<file path="config.mk">
export PLATFORM = asap7
export DESIGN_NAME = apb_bridge_ctrl_flat
export DESIGN_NICKNAME = d
export VERILOG_FILES = /design/src/rtl/bridge_pkg.sv /design/src/rtl/apb_bridge_ctrl_if.sv /design/src/rtl/apb_bridge_decode.sv /design/src/rtl/apb_bridge_ctrl.sv /design/src/flat_wrapper.sv
export SDC_FILE = /design/constraint.sdc
export NUM_CORES = 1
export LEC_CHECK = 0
export ABC_CLOCK_PERIOD_IN_PS = 400
export BUFFER_PORTS_ARGS = -buffer_cell BUFx4_ASAP7_75t_R
export CAP_MARGIN = 25
export CORE_ASPECT_RATIO = 1.1
export CORE_UTILIZATION = 49
export CORNER = TC
export CTS_CLUSTER_SIZE = 20
export DETAILED_ROUTE_END_ITERATION = 6
export HOLD_SLACK_MARGIN = 6.0
export PLACE_DENSITY = 0.95
export SETUP_SLACK_MARGIN = 30.0
export SYNTH_ARGS = -nofsm -noshare
export SYNTH_HDL_FRONTEND = slang
export SYNTH_SLANG_ARGS = --single-unit
</file>
<file path="constraint.sdc">
# times in ps, capacitances in fF
create_clock -name clk -period 400 [get_ports clk]
set_input_delay 60 -clock clk [delete_from_list [all_inputs] [get_ports clk]]
set_output_delay 60 -clock clk [all_outputs]
set_load 1 [all_outputs]
</file>
<file path="src/rtl/bridge_pkg.sv">
// Shared types and constants for the AHB-to-APB bridge.
// ST_ERR1/ST_ERR2 exist only when BRIDGE_ERR_RESP_EN is defined.
package bridge_pkg;

    typedef enum logic [2:0] {
        ST_IDLE   = 3'd0,
        ST_WWAIT  = 3'd1,
        ST_SETUP  = 3'd2,
        ST_ENABLE = 3'd3
`ifdef BRIDGE_ERR_RESP_EN
        ,
        ST_ERR1   = 3'd4,
        ST_ERR2   = 3'd5
`endif
    } state_t;

    localparam logic [1:0] HTRANS_IDLE   = 2'b00;
    localparam logic [1:0] HTRANS_BUSY   = 2'b01;
    localparam logic [1:0] HTRANS_NONSEQ = 2'b10;
    localparam logic [1:0] HTRANS_SEQ    = 2'b11;

    localparam logic [1:0] HRESP_OKAY  = 2'b00;
    localparam logic [1:0] HRESP_ERROR = 2'b01;

    localparam logic [31:0] SLV0_BASE  = 32'h8000_0000;
    localparam logic [31:0] SLV0_LIMIT = 32'h83FF_FFFF;
    localparam logic [31:0] SLV1_BASE  = 32'h8400_0000;
    localparam logic [31:0] SLV1_LIMIT = 32'h87FF_FFFF;
    localparam logic [31:0] SLV2_BASE  = 32'h8800_0000;
    localparam logic [31:0] SLV2_LIMIT = 32'h8BFF_FFFF;
    localparam logic [31:0] SLV3_BASE  = 32'h8C00_0000;
    localparam logic [31:0] SLV3_LIMIT = 32'h8FFF_FFFF;

endpackage

</file>
<file path="src/rtl/apb_bridge_ctrl_if.sv">
// AHB-side and APB-side signal bundle of the bridge.
// slave = bridge view, master = AHB master / APB slave environment.
interface apb_bridge_ctrl_if;

    logic [1:0]  htrans;
    logic        hwrite;
    logic        hreadyin;
    logic [2:0]  hsize;
    logic [31:0] haddr;
    logic [31:0] hwdata;
    logic        hreadyout;
    logic [1:0]  hresp;
    logic [31:0] hrdata;
    logic [3:0]  pselx;
    logic        penable;
    logic        pwrite;
    logic [31:0] paddr;
    logic [31:0] pwdata;
    logic [31:0] prdata;

    modport slave (
        input  htrans, hwrite, hreadyin, hsize, haddr, hwdata, prdata,
        output hreadyout, hresp, hrdata,
        output pselx, penable, pwrite, paddr, pwdata
    );

    modport master (
        output htrans, hwrite, hreadyin, hsize, haddr, hwdata, prdata,
        input  hreadyout, hresp, hrdata,
        input  pselx, penable, pwrite, paddr, pwdata
    );

endinterface

</file>
<file path="src/rtl/apb_bridge_decode.sv">
// Address decode: four 64 MB APB windows, one-hot select.
module apb_bridge_decode
    import bridge_pkg::*;
(
    input  logic [31:0] i_haddr,
    output logic [3:0]  o_select,
    output logic        o_unmapped
);

    always_comb begin
        o_select = 4'b0000;
        unique case (1'b1)
            (i_haddr >= SLV0_BASE && i_haddr <= SLV0_LIMIT):
                o_select = 4'b0001;
            (i_haddr >= SLV1_BASE && i_haddr <= SLV1_LIMIT):
                o_select = 4'b0010;
            (i_haddr >= SLV2_BASE && i_haddr <= SLV2_LIMIT):
                o_select = 4'b0100;
            (i_haddr >= SLV3_BASE && i_haddr <= SLV3_LIMIT):
                o_select = 4'b1000;
            default:
                o_select = 4'b0000;
        endcase
        o_unmapped = (o_select == 4'b0000);
    end

endmodule

</file>
<file path="src/rtl/apb_bridge_ctrl.sv">
// AHB-to-APB bridge controller, 32-bit transfers only.
// Define BRIDGE_ERR_RESP_EN for a two-cycle ERROR on unmapped addresses.
module apb_bridge_ctrl
    import bridge_pkg::*;
(
    input  logic               clk,
    input  logic               hreset,
    apb_bridge_ctrl_if.slave   bus
);

    state_t      r_state;
    state_t      w_next;
    logic [31:0] r_haddr;
    logic [31:0] r_pwdata;
    logic        r_hwrite;
    logic [3:0]  r_sel;

    logic [3:0]  w_sel;
    logic        w_unmapped;
    logic        w_valid;
    logic        w_accept;
    logic        w_hready;
    logic [1:0]  w_resp;
    logic [3:0]  w_psel;
    logic        w_pen;
    logic        w_unused;

    // all transfers are 32-bit, so hsize carries no information
    assign w_unused = ^bus.hsize;

    apb_bridge_decode u_decode (
        .i_haddr    (bus.haddr),
        .o_select   (w_sel),
        .o_unmapped (w_unmapped)
    );

    // hreadyout is 1 in both accepting states, so it need not enter here
    assign w_valid = bus.hreadyin &&
                     (bus.htrans == HTRANS_NONSEQ ||
                      bus.htrans == HTRANS_SEQ);

    always_comb begin
        w_next   = r_state;
        w_accept = 1'b0;
        w_hready = 1'b1;
        w_resp   = HRESP_OKAY;
        w_psel   = 4'b0000;
        w_pen    = 1'b0;
        case (r_state)
            ST_IDLE: begin
                w_accept = w_valid;
            end
            ST_WWAIT: begin
                w_hready = 1'b0;
                w_next   = ST_SETUP;
            end
            ST_SETUP: begin
                w_hready = 1'b0;
                w_psel   = r_sel;
                w_next   = ST_ENABLE;
            end
            ST_ENABLE: begin
                w_psel   = r_sel;
                w_pen    = 1'b1;
                w_accept = w_valid;
                w_next   = ST_IDLE;
            end
`ifdef BRIDGE_ERR_RESP_EN
            ST_ERR1: begin
                w_hready = 1'b0;
                w_resp   = HRESP_ERROR;
                w_next   = ST_ERR2;
            end
            ST_ERR2: begin
                w_resp   = HRESP_ERROR;
                w_next   = ST_IDLE;
            end
`endif
            default: begin
                w_next   = ST_IDLE;
            end
        endcase
        if (w_accept) begin
            if (w_unmapped) begin
`ifdef BRIDGE_ERR_RESP_EN
                w_next = ST_ERR1;
`else
                w_next = ST_IDLE;
`endif
            end else if (bus.hwrite) begin
                w_next = ST_WWAIT;
            end else begin
                w_next = ST_SETUP;
            end
        end
    end

    always_ff @(posedge clk) begin
        if (hreset) begin
            r_state  <= ST_IDLE;
            r_haddr  <= 32'h0;
            r_pwdata <= 32'h0;
            r_hwrite <= 1'b0;
            r_sel    <= 4'b0000;
        end else begin
            r_state <= w_next;
            if (w_accept) begin
                r_haddr  <= bus.haddr;
                r_hwrite <= bus.hwrite;
                r_sel    <= w_sel;
            end
            // write data arrives in the AHB data phase
            if (r_state == ST_WWAIT) begin
                r_pwdata <= bus.hwdata;
            end
        end
    end

    assign bus.pselx     = w_psel;
    assign bus.penable   = w_pen;
    assign bus.pwrite    = r_hwrite;
    assign bus.paddr     = r_haddr;
    assign bus.pwdata    = r_pwdata;
    assign bus.hreadyout = w_hready;
    assign bus.hresp     = w_resp;
    assign bus.hrdata    = (r_state == ST_ENABLE && !r_hwrite) ?
                           bus.prdata : 32'h0;

endmodule
</file>
<file path="src/flat_wrapper.sv">
// flat-port wrapper written by rule: the top's interface ports become plain ports
module apb_bridge_ctrl_flat import bridge_pkg::*;
  (clk, hreset, bus_htrans, bus_hwrite, bus_hreadyin, bus_hsize, bus_haddr, bus_hwdata, bus_prdata, bus_hreadyout, bus_hresp, bus_hrdata, bus_pselx, bus_penable, bus_pwrite, bus_paddr, bus_pwdata);
  apb_bridge_ctrl_if bus_i ();
  input  logic clk;
  input  logic hreset;
  input wire logic [$bits(bus_i.htrans)-1:0] bus_htrans;
  input wire logic [$bits(bus_i.hwrite)-1:0] bus_hwrite;
  input wire logic [$bits(bus_i.hreadyin)-1:0] bus_hreadyin;
  input wire logic [$bits(bus_i.hsize)-1:0] bus_hsize;
  input wire logic [$bits(bus_i.haddr)-1:0] bus_haddr;
  input wire logic [$bits(bus_i.hwdata)-1:0] bus_hwdata;
  input wire logic [$bits(bus_i.prdata)-1:0] bus_prdata;
  output wire logic [$bits(bus_i.hreadyout)-1:0] bus_hreadyout;
  output wire logic [$bits(bus_i.hresp)-1:0] bus_hresp;
  output wire logic [$bits(bus_i.hrdata)-1:0] bus_hrdata;
  output wire logic [$bits(bus_i.pselx)-1:0] bus_pselx;
  output wire logic [$bits(bus_i.penable)-1:0] bus_penable;
  output wire logic [$bits(bus_i.pwrite)-1:0] bus_pwrite;
  output wire logic [$bits(bus_i.paddr)-1:0] bus_paddr;
  output wire logic [$bits(bus_i.pwdata)-1:0] bus_pwdata;
  assign bus_i.htrans = bus_htrans;
  assign bus_i.hwrite = bus_hwrite;
  assign bus_i.hreadyin = bus_hreadyin;
  assign bus_i.hsize = bus_hsize;
  assign bus_i.haddr = bus_haddr;
  assign bus_i.hwdata = bus_hwdata;
  assign bus_i.prdata = bus_prdata;
  assign bus_hreadyout = bus_i.hreadyout;
  assign bus_hresp = bus_i.hresp;
  assign bus_hrdata = bus_i.hrdata;
  assign bus_pselx = bus_i.pselx;
  assign bus_penable = bus_i.penable;
  assign bus_pwrite = bus_i.pwrite;
  assign bus_paddr = bus_i.paddr;
  assign bus_pwdata = bus_i.pwdata;
  apb_bridge_ctrl u_core (.clk(clk), .hreset(hreset), .bus(bus_i));
endmodule
</file>
Word level (Yosys, flattened, before mapping)
Cells that the tools add are included.
W data, S select, Z words.
{ "classes": {"n_mux": 10, "n_mul": 0, "add_sub_neg": 0, "bitwise": 0, "eq_ne": 6, "n_reduce_logical": 13, "order_cmp": 8, "n_shift": 0, "div": 0} }
{ "op_table": {"columns": ["cell", "count"], "rows": [
  ["$ge A32 B32 Y1 const B", 4],
  ["$le A32 B32 Y1 const B", 4],
  ["$mux W32", 1],
  ["$pmux W4 S4", 1],
  ["$pmux W3 S3", 1],
  ["$eq A3 B2 Y1 const B", 2],
  ["$logic_and A1 B1 Y1", 6],
  ["$mux W3", 2],
  ["$reduce_or A2 Y1", 3],
  ["$eq A2 B2 Y1 const B", 2],
  ["$logic_not A4 Y1", 1],
  ["$mux W4", 1],
  ["$eq A3 B1 Y1 const B", 1],
  ["$logic_not A3 Y1", 1],
  ["$mux W1", 3],
  ["$mux W2", 1],
  ["$ne A2 B1 Y1 const B", 1],
  ["$logic_not A1 Y1", 1],
  ["$logic_or A1 B1 Y1", 1]
]} }
{ "word_totals": {"in_bits": 105, "mem_bits_ro": 0, "latchBits": 0, "n_memories": 0, "out_inout_bits": 105, "ramBits": 0, "ff_bits": 72} }

Logic depth before layout (Yosys ltp)
Gate-level depths: netlist of run 1.
{ "logic_depth": {"depth_word": 6, "ltp_mapped": 5, "mapped_depth_nobuf": 4} }

By module
A second synthesis of run 1 with hierarchy kept.
{ "unflattened": {"cells_unflattened": 379, "hier_area_um2": 46.277} }
{ "by_module_without_submodules": {"columns": ["module", "cells_per_inst", "n_inst", "area_each_um2"], "rows": [
  ["apb_bridge_ctrl", 369, 1, 45.388],
  ["apb_bridge_decode", 10, 1, 0.889]
]} }

Worst setup path before layout of run 1
OpenSTA, ideal clock, no wires.
{ "synth_timing": {"path_type": "register -> register", "startpoint": "register u_core.r_state[1]", "endpoint": "register u_core.r_haddr[17] (netlist: u_core.bus.paddr[17])", "period_less_slack_ps": 230.7, "path_stages_with_launch": 6, "path_slack_ps": 169.3, "t_arrival_ps": 210.6, "n_path_buf": 1, "path_cell_list": "DFFHQNx1 > XNOR2x2 > NAND3x2 > BUFx6f > OR2x2 > OA211x2"} }
{ "synth_between": {"elab_chain_len": 3} }
{ "synth_rtl": {"columns": ["element", "line_no", "source"], "rows": [
  ["start, declared", "apb_bridge_ctrl.sv:11", "state_t r_state;"],
  ["start signal, assigned", "apb_bridge_ctrl.sv:106", "r_state <= w_next;"],
  ["$eq A3 B2 Y1 or $logic_not A3 Y1 (tied branches)", "apb_bridge_ctrl.sv:49", "case (r_state)"],
  ["$reduce_or A2 Y1 (no line) *", null, null],
  ["$mux W1 *", "apb_bridge_ctrl.sv:49", null],
  ["end signal, assigned", "apb_bridge_ctrl.sv:108", "r_haddr <= bus.haddr;"],
  ["end, declared", "apb_bridge_ctrl.sv:13", "logic [31:0] r_haddr;"]
]} }
Mark *: on every way between the ends. The rest lies on a longest branch, timed or not.
A chain may end at the register's enable or synchronous reset.

Worst setup path after layout of run 1
{ "layout_timing": {"startpoint": "register u_core.r_state[1]", "endpoint": "output port bus_hrdata[27]"} }
{ "layout_between": {"elab_chain_len": 3} }
{ "layout_rtl": {"columns": ["element", "line_no", "source"], "rows": [
  ["$eq A3 B2 Y1", "apb_bridge_ctrl.sv:126", "assign bus.hrdata = (r_state == ST_ENABLE && !r_hwrite) ?"],
  ["$logic_and A1 B1 Y1", "apb_bridge_ctrl.sv:126", null],
  ["$mux W32", "apb_bridge_ctrl.sv:126", null],
  ["end, declared", "flat_wrapper.sv:16", "output wire logic [$bits(bus_i.hrdata)-1:0] bus_hrdata;"]
]} }
No other way between the ends.

==> results of run 1 <==
==> how the worst max path moves through the flow <==
stage / start / to / slack, ps / cells past startpoint
5_1_grt: u_core.r_state[1] / bus_hrdata[27] / 35 / 4
4_1_cts: u_core.r_state[1] / bus_hrdata[27] / 49 / 4
3_3_place_gp: u_core.r_state[1] / u_core.bus.paddr[22] / 102 / 4
6_report: u_core.r_state[1] / bus_hrdata[27] / 48 / 4
3_5_place_dp: u_core.r_state[1] / u_core.bus.paddr[1] / 97 / 4
2_1_floorplan: u_core.r_state[1] / u_core.bus.paddr[17] / 169 / 5
==> registers in the layout, indices dropped and copies added (netlist names) <==
name,flops
u_core.r_state,2
u_core.bus.pwrite,1
u_core.r_sel,4
u_core.bus.pwdata,32
u_core.bus.paddr,32
==> cells in the final DEF, fill, tap and decap left out, types with 6 or more instances in the layout <==
| master | netlist | layout |
|---|---|---|
| BUFx4 | 0 | 203 |
| DFFHQNx1 | 71 | 71 |
| AND3x1 | 32 | 32 |
| OA211x2 | 65 | 65 |
| AOI21x1 | 6 | 6 |
| OR2x2 | 34 | 34 |
| BUFx2 | 29 | 11 |
| INVx1 | 71 | 71 |
| AO21x1 | 32 | 32 |
==> through the flow <==
stage,setup slack [ps],std cells,utilization (%),hold slack (ps),instance area [um^2]
final,48.2,630,74.1,17.7,67.6
after floorplan,169,366,-,68.7,45.6
after global routing,35.4,630,74.1,11.2,67.6
after detailed placement,96.6,616,72.7,71.1,66.3
after CTS,48.6,630,74.1,15.6,67.6
after global placement,102,616,72.7,70.3,66.3
==> per-layer routing <==
layer / up-vias / global-route usage (%) / part of all wire [%]
M7: - / 0 / 0
M6: 0 / 0 / 0
M5: 0 / 3.94 / 6.1
M4: 94 / 5.89 / 13
M3: 307 / 22.0 / 46
M2: 2045 / 21.6 / 35
M1: 1578 / - / -
==> critical path: stages, from the launching register on <==
cell	delay, ps
DFFHQNx1	96
NOR2x1	26
BUFx3	44
AND3x1	31
BUFx4	26
==> cell usage after synthesis <==
master,number,share of area [%]
AND3x1,32,6.1
AND3x2,1,0.22
AO21x1,32,6.1
AOI21x1,6,1.5
BUFx2,29,4.6
BUFx6f,4,1.3
DFFHQNx1,71,45
INVx1,71,6.8
NAND2x1,5,0.96
NAND3x2,1,0.64
NOR2x1,5,0.96
OA211x2,65,17
OR2x2,34,6.5
OR3x1,2,0.38
OR4x1,5,1.1
TIELOx1,1,0.096
XNOR2x2,1,0.35
==> logic make-up after synthesis <==
logic type	count (synthesis)
other	1
AOI/OAI and AO/OA	103
xor gates and xnor gates	1
DFF	71
buffers and inverters	104
and+or+nand+nor	85
==> power by group through the flow <==
stage | logic (uW) | clock network, uW | registers, uW
2_1_floorplan | 41.0 | 0 | 235
3_3_place_gp | 84.2 | 0 | 235
3_5_place_dp | 85.3 | 0 | 235
4_1_cts | 85.6 | 115 | 226
5_1_grt | 89.0 | 122 | 226
6_report | 85.3 | 114 | 226
==> area by class of cell <==
class	instances	area share [%]
multi-input combinational	189	28.1
tie	2	0.129
timing repair buffer	209	31.5
tap	74	3.19
sequential	71	30.6
inverter	71	4.60
clock buffer	14	1.83
==> impl_metrics.env, run 1 <==
export IMPL_clkSlewWorstSetupHoldPaths_ps=32
export IMPL_die_area_um2=135
export IMPL_first_pass_iters=4
export IMPL_sw_frac_of_total_pct=23.9
export IMPL_clock_fmax_mhz=2840
export IMPL_yosys_cell_types_count=17
export IMPL_grt_pass1_wl_mm=1.90
export IMPL_globalRouteOverflowTotal=0
export IMPL_final_min_clock_period_ps=352
export IMPL_p_int_uw=324
export IMPL_wl_m2_um=425
export IMPL_ys_ff_latch=71
export IMPL_numPortBuffers=203
export IMPL_wl_m3_um=560
export IMPL_holdCritStartpoint="hreset"
export IMPL_finClkSkew_ps=5.65
export IMPL_tightestPinTransition_ps=177
export IMPL_multiInputGateArea_um2=19.0
export IMPL_p_per_area_mw_per_mm2=6290
export IMPL_power_frac_seq_pct=53.1
export IMPL_hpwl_um=962
export IMPL_clock_sinks=71
export IMPL_r2r_cells=4
export IMPL_cts_htree_levels=3
export IMPL_cap_violations=0
export IMPL_r2r_end="u_core.bus.paddr[13]"
export IMPL_fin_crit_sh_pct=88.0
export IMPL_cts_tree="done"
export IMPL_power_leakage_uw=0.0771
export IMPL_gp_congestion=0.548
export IMPL_cts_resized=0
export IMPL_setup_worst_path_start_class="register"
export IMPL_cp_end_kind="output pin"
export IMPL_fill_cells=483
export IMPL_power_frac_clock_pct=26.9
export IMPL_p_total_uw=425
export IMPL_syn_to_final_growth_pct=48.4
export IMPL_postCtsSetupBuffers=0
export IMPL_routed_wl_mm=1.23
export IMPL_cp_required_ps=340
export IMPL_status="finished clean"
export IMPL_yosys_area_share_simple_pct=17.0
export IMPL_rsz0062_at_grt="false"
export IMPL_setup_viol=0
export IMPL_hold_end="u_core.r_state[1]"
export IMPL_vias=4024
export IMPL_insertion_delay_ps=62
export IMPL_die_h_um=12.1
export IMPL_synthCells=365
export IMPL_synth_yosys_seq_area_share_pct=45.5
export IMPL_path_max_fanout=33
export IMPL_core_um2=91.2
export IMPL_cts_root_buf="BUFx2"
export IMPL_synthAdderAreaFrac_pct=0
export IMPL_drc=0
export IMPL_worstPathArrival_ps=292
export IMPL_ctsLongestPathBuffers=2
export IMPL_critical_path_class="register to output pin"
export IMPL_wl_m4_um=164
export IMPL_synth_comb_area_leader="compound AO/OA/AOI/OAI gates"
export IMPL_pin_count=210
export IMPL_grt_pass1_vias=3957
export IMPL_initial_core_util_pct=49.9
export IMPL_grt_max_degree=42
export IMPL_hold_viol=0
export IMPL_r2r_start="u_core.r_state[1]"
export IMPL_viasPerCell=6.39
export IMPL_hold_path_depth=2
export IMPL_die_w_um=11.2
export IMPL_p_sw_uw=102
export IMPL_rows=37
export IMPL_setup_tns_ps=0
export IMPL_synth_compound_area_share_pct=24.3
export IMPL_p_comb_share_pct=20.1
export IMPL_seq_area_um2=20.7
export IMPL_antenna_cells=0
export IMPL_hp_class="input port to register"
export IMPL_avgSynthCellArea_um2=0.125
export IMPL_synthXorXnorAreaFrac_pct=0.352
export IMPL_drv_slew=0
export IMPL_wire_per_inst_um=1.95
export IMPL_numCtsBuffers=9
export IMPL_syn_area_um2=45.5
export IMPL_yosysWarningCount=1
export IMPL_track_usage_pct=10.9
export IMPL_r2r_setup_slack_ps=85
export IMPL_slew_headroom_pct=44.6
export IMPL_drive_above_1_share_pct=58.5
export IMPL_final_antenna_net_count=0
export IMPL_fin_nets=658
export IMPL_ir_worst_vdd_mv=1.83
export IMPL_cts_hold_buf=0
export IMPL_dr_first_iter_drc_count=96
Note: power is estimated with default switching activity, not from simulation.
==> run 2: changes to the inputs <==
ABC_AREA = 1   (was unset)
CORE_UTILIZATION = 50   (was 49)
==> run 2 against run 1 <==
Sequential cell count stayed put. Area after synthesis is 8.0% higher. Critical path depth stayed put. Final cell count rose by 5.9%. Utilization decreased by 0.68 points. Clock skew up 0.22 ps. Sequential power barely moved. Via count fell by 1.3%. Largest cell class unchanged. Highest routed layer unchanged.
==> impl_metrics.env, run 2 <==
export IMPL_status="finished clean"
export IMPL_cts_tree="done"
export IMPL_path_buf_inv=2
export IMPL_synth_area_leaders="DFFHQNx1, AOI21x1, INVx1"
export IMPL_gp_congestion=0.551
export IMPL_r2r_cells=5
export IMPL_cp_top_family="flip-flops"
export IMPL_stdcell_area_um2=70.8
export IMPL_final_min_clock_period_ps=349
export IMPL_synth_top_area_cell="DFFHQNx1"
export IMPL_numPortBuffers=203
export IMPL_slew_headroom_pct=35.9
export IMPL_fin_nets=694
export IMPL_cp_slowest_stage_delay_ps=90
export IMPL_p_sw_uw=111
export IMPL_path_max_fanout=33
export IMPL_holdCritStartpoint="hreset"
export IMPL_viasPerCell=5.95
export IMPL_clkSlewWorstSetupHoldPaths_ps=32
export IMPL_p_per_area_mw_per_mm2=6150
export IMPL_hp_class="input port to register"
export IMPL_r2r_end="u_core.bus.paddr[30]"
export IMPL_antenna_cells=0
export IMPL_cts_htree_levels=3
export IMPL_final_antenna_net_count=0
export IMPL_clock_fmax_mhz=2870
export IMPL_yosysWarningCount=1
export IMPL_synth_common_cells="INVx1, DFFHQNx1, NAND2x1, AOI21x1"
export IMPL_r2r_setup_slack_ps=82
export IMPL_crit_path_cell_trace="NOR2x1 > BUFx3 > AND3x1 > BUFx4"
export IMPL_p_int_uw=324
export IMPL_grt_max_degree=44
export IMPL_avgSynthCellArea_um2=0.123
export IMPL_core_um2=96.4
export IMPL_setup_worst_path_start_class="register"
export IMPL_insertion_delay_ps=62
export IMPL_ir_worst_vdd_mv=1.83
export IMPL_die_h_um=12.4
export IMPL_fill_cells=474
export IMPL_critical_path_class="register to output pin"
export IMPL_power_frac_seq_pct=52.7
export IMPL_synthCells=399
export IMPL_synthArstFlopShare_pct=0
export IMPL_p_total_uw=435
export IMPL_rows=38
export IMPL_wire_per_inst_um=1.67
export IMPL_placed_area_um2=69.5
export IMPL_synth_yosys_seq_area_share_pct=42.1
export IMPL_die_w_um=11.5
export IMPL_cp_slowest_cell="DFFHQNx1"
export IMPL_synthFlopType="DFFHQNx1"
export IMPL_hold_path_depth=2
export IMPL_drv_slew=0
export IMPL_hold_ws_ps=15.9
export IMPL_yosysMostFrequentCell="INVx1"
export IMPL_postCtsSetupBuffers=0
export IMPL_die_area_um2=142
export IMPL_layout_cells_most_common="BUFx4"
export IMPL_globalRouteOverflowTotal=0
export IMPL_hpwl_um=909
export IMPL_ctsLongestPathBuffers=2
export IMPL_sw_frac_of_total_pct=25.5
export IMPL_first_pass_iters=6
export IMPL_yosysTopAreaCellShare_pct=42.1
export IMPL_track_usage_pct=9.64
export IMPL_setup_tns_ps=0
export IMPL_cp_required_ps=340
export IMPL_drc=0
export IMPL_clock_sinks=71
export IMPL_drive_above_1_share_pct=44.0
export IMPL_power_frac_clock_pct=26.7
export IMPL_power_leakage_uw=0.0750
export IMPL_cts_resized=0
export IMPL_grt_pass1_wl_mm=1.79
export IMPL_routed_wl_mm=1.11
export IMPL_cts_root_buf="BUFx2"
export IMPL_syn_to_final_growth_pct=43.9
export IMPL_fin_crit_sh_pct=87.2
export IMPL_syn_area_um2=49.2
export IMPL_ys_ff_latch=71
export IMPL_cp_end_kind="output pin"
export IMPL_r2r_start="u_core.r_state[1]"
export IMPL_cap_violations=0
export IMPL_most_common_layout_cells="BUFx4, INVx1, DFFHQNx1"
export IMPL_tightestPinTransition_ps=205
export IMPL_cts_hold_buf=0
export IMPL_yosys_cell_types_count=22
export IMPL_p_comb_share_pct=20.6
export IMPL_rsz0062_at_grt="false"
export IMPL_dr_first_iter_drc_count=125
export IMPL_numCtsBuffers=9
export IMPL_hold_viol=0
export IMPL_initial_core_util_pct=51.0
export IMPL_grt_pass1_vias=3892
export IMPL_finClkSkew_ps=5.88
export IMPL_utilization_pct=73.4
export IMPL_vias=3971
export IMPL_pin_count=210
export IMPL_setup_viol=0
export IMPL_worstPathArrival_ps=289
export IMPL_hold_end="u_core.r_sel[3]"
## run 2: cell types whose count changed in the layout (fill, tap and decap cells not counted), sizes merged, moves of 3 or more
cell | previous run | this run
AO21 | 32 | 4
AOI21 | 6 | 38
INV | 71 | 102
NAND2 | 5 | 40
NOR2 | 5 | 8
NOR3 | 0 | 4
OA211 | 65 | 32
OAI21 | 0 | 32
OR2 | 34 | 1
OR4 | 5 | 0
## run 2: layout make-up
class | instances | area, um^2 | area share (%)
tie | 2 | 0.0875 | 0.124
clock buffer | 13 | 1.25 | 1.77
timing repair buffer | 208 | 21.3 | 30.1
inverter | 102 | 4.49 | 6.34
tap | 76 | 2.22 | 3.13
sequential | 71 | 20.7 | 29.2
multi-input combinational | 195 | 20.7 | 29.2
## run 2: cell families after synthesis
group           Yosys count  share of synthesized area (%)
buf+inv                 132                           15.7
compound gates          107                           25.1
simple gates             87                           16.7
flops                    71                           42.1
xor+xnor                  1                          0.326
other cells               1                         0.0889
## run 2: per-layer routing
layer / share of wire (%) / vias up / routed length, um / track usage, %
M1: - / 1619 / - / -
M2: 36 / 1918 / 400 / 20.4
M3: 41 / 304 / 455 / 16.9
M4: 12 / 130 / 139 / 5.60
M5: 11 / 0 / 119 / 5.16
M6: 0 / 0 / 0 / 0
M7: 0 / - / 0 / 0
## run 2: power by group through the flow
stage          clock network (uW)  registers, uW  logic (uW)
3_3_place_gp                    0            238        88.5
6_report                      116            229        89.6
2_1_floorplan                   0            236        50.5
5_1_grt                       125            230        93.8
3_5_place_dp                    0            239        89.8
4_1_cts                       118            229        90.2
## run 2: stage by stage
step / instances / setup slack (ps)
final: 667 / 51.3
after detailed placement: 654 / 84.4
after floorplan: 400 / 174
after global routing: 667 / 32.9
after global placement: 654 / 89.3
after CTS: 667 / 48.5
## run 2: worst reg2reg max path, stage delays in order, from the launching register on
cell and delay, ps:
DFFHQNx1 90, XOR2x2 58, NOR2x2 52, BUFx6f 59, OAI21x1 26, AOI21x1 17
## run 2: worst max-delay path by stage
stage	to	from	slack [ps]	depth (start not counted)
2_1_floorplan	u_core.bus.paddr[0]	hreset	174	6
3_3_place_gp	u_core.bus.paddr[11]	u_core.r_state[1]	89	5
3_5_place_dp	u_core.bus.paddr[10]	u_core.r_state[1]	84	5
4_1_cts	bus_hrdata[0]	u_core.r_state[1]	48	4
5_1_grt	bus_hrdata[0]	u_core.r_state[1]	33	4
6_report	bus_hrdata[24]	u_core.r_state[1]	51	4
==> run 3: changes to the inputs <==
CORE_UTILIZATION = 51   (was 50)
CTS_BUF_LIST = BUFx2_ASAP7_75t_R BUFx4_ASAP7_75t_R BUFx8_ASAP7_75t_R   (was unset)
SLEW_MARGIN = 20   (was unset)
==> run 3 against run 2 <==
First-iteration DRC count is 11% higher. Total power is 0.99% lower. Sequential share of layout area is 0.13 points lower. Sequential cell count stayed put. Sequential power hardly changed. Design area is 0.51% higher. Final cell count is 0.60% higher. Die area is 1.6% lower. Worst hold slack worse by 1.7 ps. Maximum frequency is 0.49% lower. Critical path depth stayed put.
==> impl_metrics.env, run 3 (synthesized netlist as in run 2, its figures left out) <==
export IMPL_dr_first_iter_drc_count=139
export IMPL_final_antenna_net_count=0
export IMPL_fin_crit_sh_pct=87.6
export IMPL_wl_m4_um=165
export IMPL_viasPerCell=5.85
export IMPL_ir_worst_vdd_mv=1.93
export IMPL_antenna_cells=0
export IMPL_cts_tree="done"
export IMPL_holdCritStartpoint="bus_haddr[1]"
export IMPL_dp_slack_ps=92.5
export IMPL_setup_tns_ps=0
export IMPL_pin_count=210
export IMPL_syn_to_final_growth_pct=44.7
export IMPL_grt_pass1_vias=4048
export IMPL_clkSlewWorstSetupHoldPaths_ps=39
export IMPL_drive_above_1_share_pct=44.9
export IMPL_globalRoutem3Util_pct=18.4
export IMPL_hold_ws_ps=14.2
export IMPL_slew_headroom_pct=59.0
export IMPL_cp_end_kind="output pin"
export IMPL_globalRouteOverflowTotal=0
export IMPL_initial_core_util_pct=53.0
export IMPL_power_leakage_uw=0.0758
export IMPL_cts_root_buf="BUFx2"
export IMPL_die_w_um=11.4
export IMPL_numPortBuffers=203
export IMPL_drc=0
export IMPL_track_usage_pct=9.85
export IMPL_core_um2=92.8
export IMPL_r2r_start="u_core.r_state[1]"
export IMPL_finClkSkew_ps=4.44
export IMPL_die_area_um2=140
export IMPL_layout_setup_ws_ps=49.6
export IMPL_hpwl_um=942
export IMPL_final_min_clock_period_ps=350
export IMPL_wl_m2_um=343
export IMPL_status="finished clean"
export IMPL_rows=37
export IMPL_grt_pass1_wl_mm=1.76
export IMPL_cp_startpoint="u_core.r_state[1]"
export IMPL_numCtsBuffers=9
export IMPL_hp_class="input port to register"
export IMPL_critical_path_class="register to output pin"
export IMPL_layout_cells_most_common="BUFx4"
export IMPL_placed_area_um2=69.8
export IMPL_cts_htree_levels=3
export IMPL_setup_viol=0
export IMPL_clock_sinks=71
export IMPL_tightestPinTransition_ps=131
export IMPL_gr_usage_m4_pct=6.84
export IMPL_rsz0062_at_grt="false"
export IMPL_most_common_layout_cells="BUFx4, INVx1, DFFHQNx1"
export IMPL_ctsLongestPathBuffers=2
export IMPL_setup_worst_path_start_class="register"
export IMPL_cp_required_ps=340
export IMPL_wire_per_inst_um=1.67
export IMPL_drv_slew=0
export IMPL_first_pass_iters=3
export IMPL_grtUsagem2_pct=18.2
export IMPL_insertion_delay_ps=64
export IMPL_wl_m3_um=496
export IMPL_stdcell_area_um2=71.2
export IMPL_routed_wl_mm=1.12
export IMPL_path_max_fanout=20
export IMPL_grt_busiest_layer="M3"
export IMPL_clock_fmax_mhz=2850
export IMPL_grt_max_degree=66
export IMPL_hold_viol=0
export IMPL_gp_congestion=0.555
export IMPL_vias=3923
export IMPL_postCtsSetupBuffers=0
export IMPL_fin_nets=697
export IMPL_die_h_um=12.3
export IMPL_worstPathArrival_ps=290
export IMPL_p_total_uw=431
export IMPL_cap_violations=0
export IMPL_p_per_area_mw_per_mm2=6050
## run 3: worst max-delay path, cell delays in order, from the launching register on
cell,delay [ps]
DFFHQNx2,91
NOR2x2,39
BUFx6f,35
AND3x1,31
BUFx4,26
## run 3: worst paths after layout
| check | to | cells after the start | slack (ps) |
|---|---|---|---|
| setup / recovery | bus_hrdata[5] | 4 | 50 |
| hold / removal | u_core.bus.paddr[1] | 3 | 14 |
| setup reg to reg | u_core.bus.paddr[23] | 5 | 95 |
| hold reg to reg | u_core.bus.paddr[15] | 3 | 66 |
## run 3: final cells by class
class / instances / area (um^2)
Tie cell: 2 / 0.0875
Fill cell: 458 / 21.6
Sequential cell: 71 / 20.7
Clock buffer: 9 / 0.656
Tap cell: 74 / 2.16
Multi-Input combinational cell: 195 / 20.8
Inverter: 102 / 4.49
Clock inverter: 7 / 0.583
Timing Repair Buffer: 211 / 21.7
## run 3: metal layers
| layer | up-vias | part of all wire [%] |
|---|---|---|
| M7 | - | 0 |
| M6 | 0 | 0 |
| M5 | 2 | 10 |
| M4 | 130 | 15 |
| M3 | 269 | 44 |
| M2 | 1894 | 31 |
| M1 | 1628 | - |
## run 3: through the flow
stage,util [%],instances
6_report,76.7,671
5_1_grt,76.7,671
4_1_cts,76.6,670
3_5_place_dp,75.2,654
3_3_place_gp,75.2,654
2_1_floorplan,-,400
## run 3: power by group
group / leakage [uW] / internal, uW / switching (uW)
Clock: 0.00128 / 30.7 / 80.8
Combinational: 0.0587 / 50.8 / 41.3
Sequential: 0.0158 / 223 / 4.12
Total: 0.0758 / 304 / 126
## run 3: timing repair
| item | CTS | global route |
|---|---|---|
| endpoints found under the hold margin | 0 | 5 |
| endpoints found under the setup margin | 19 | 19 |
| gates resized for setup | 1 | 1 |
| hold buffers | 0 | 1 |
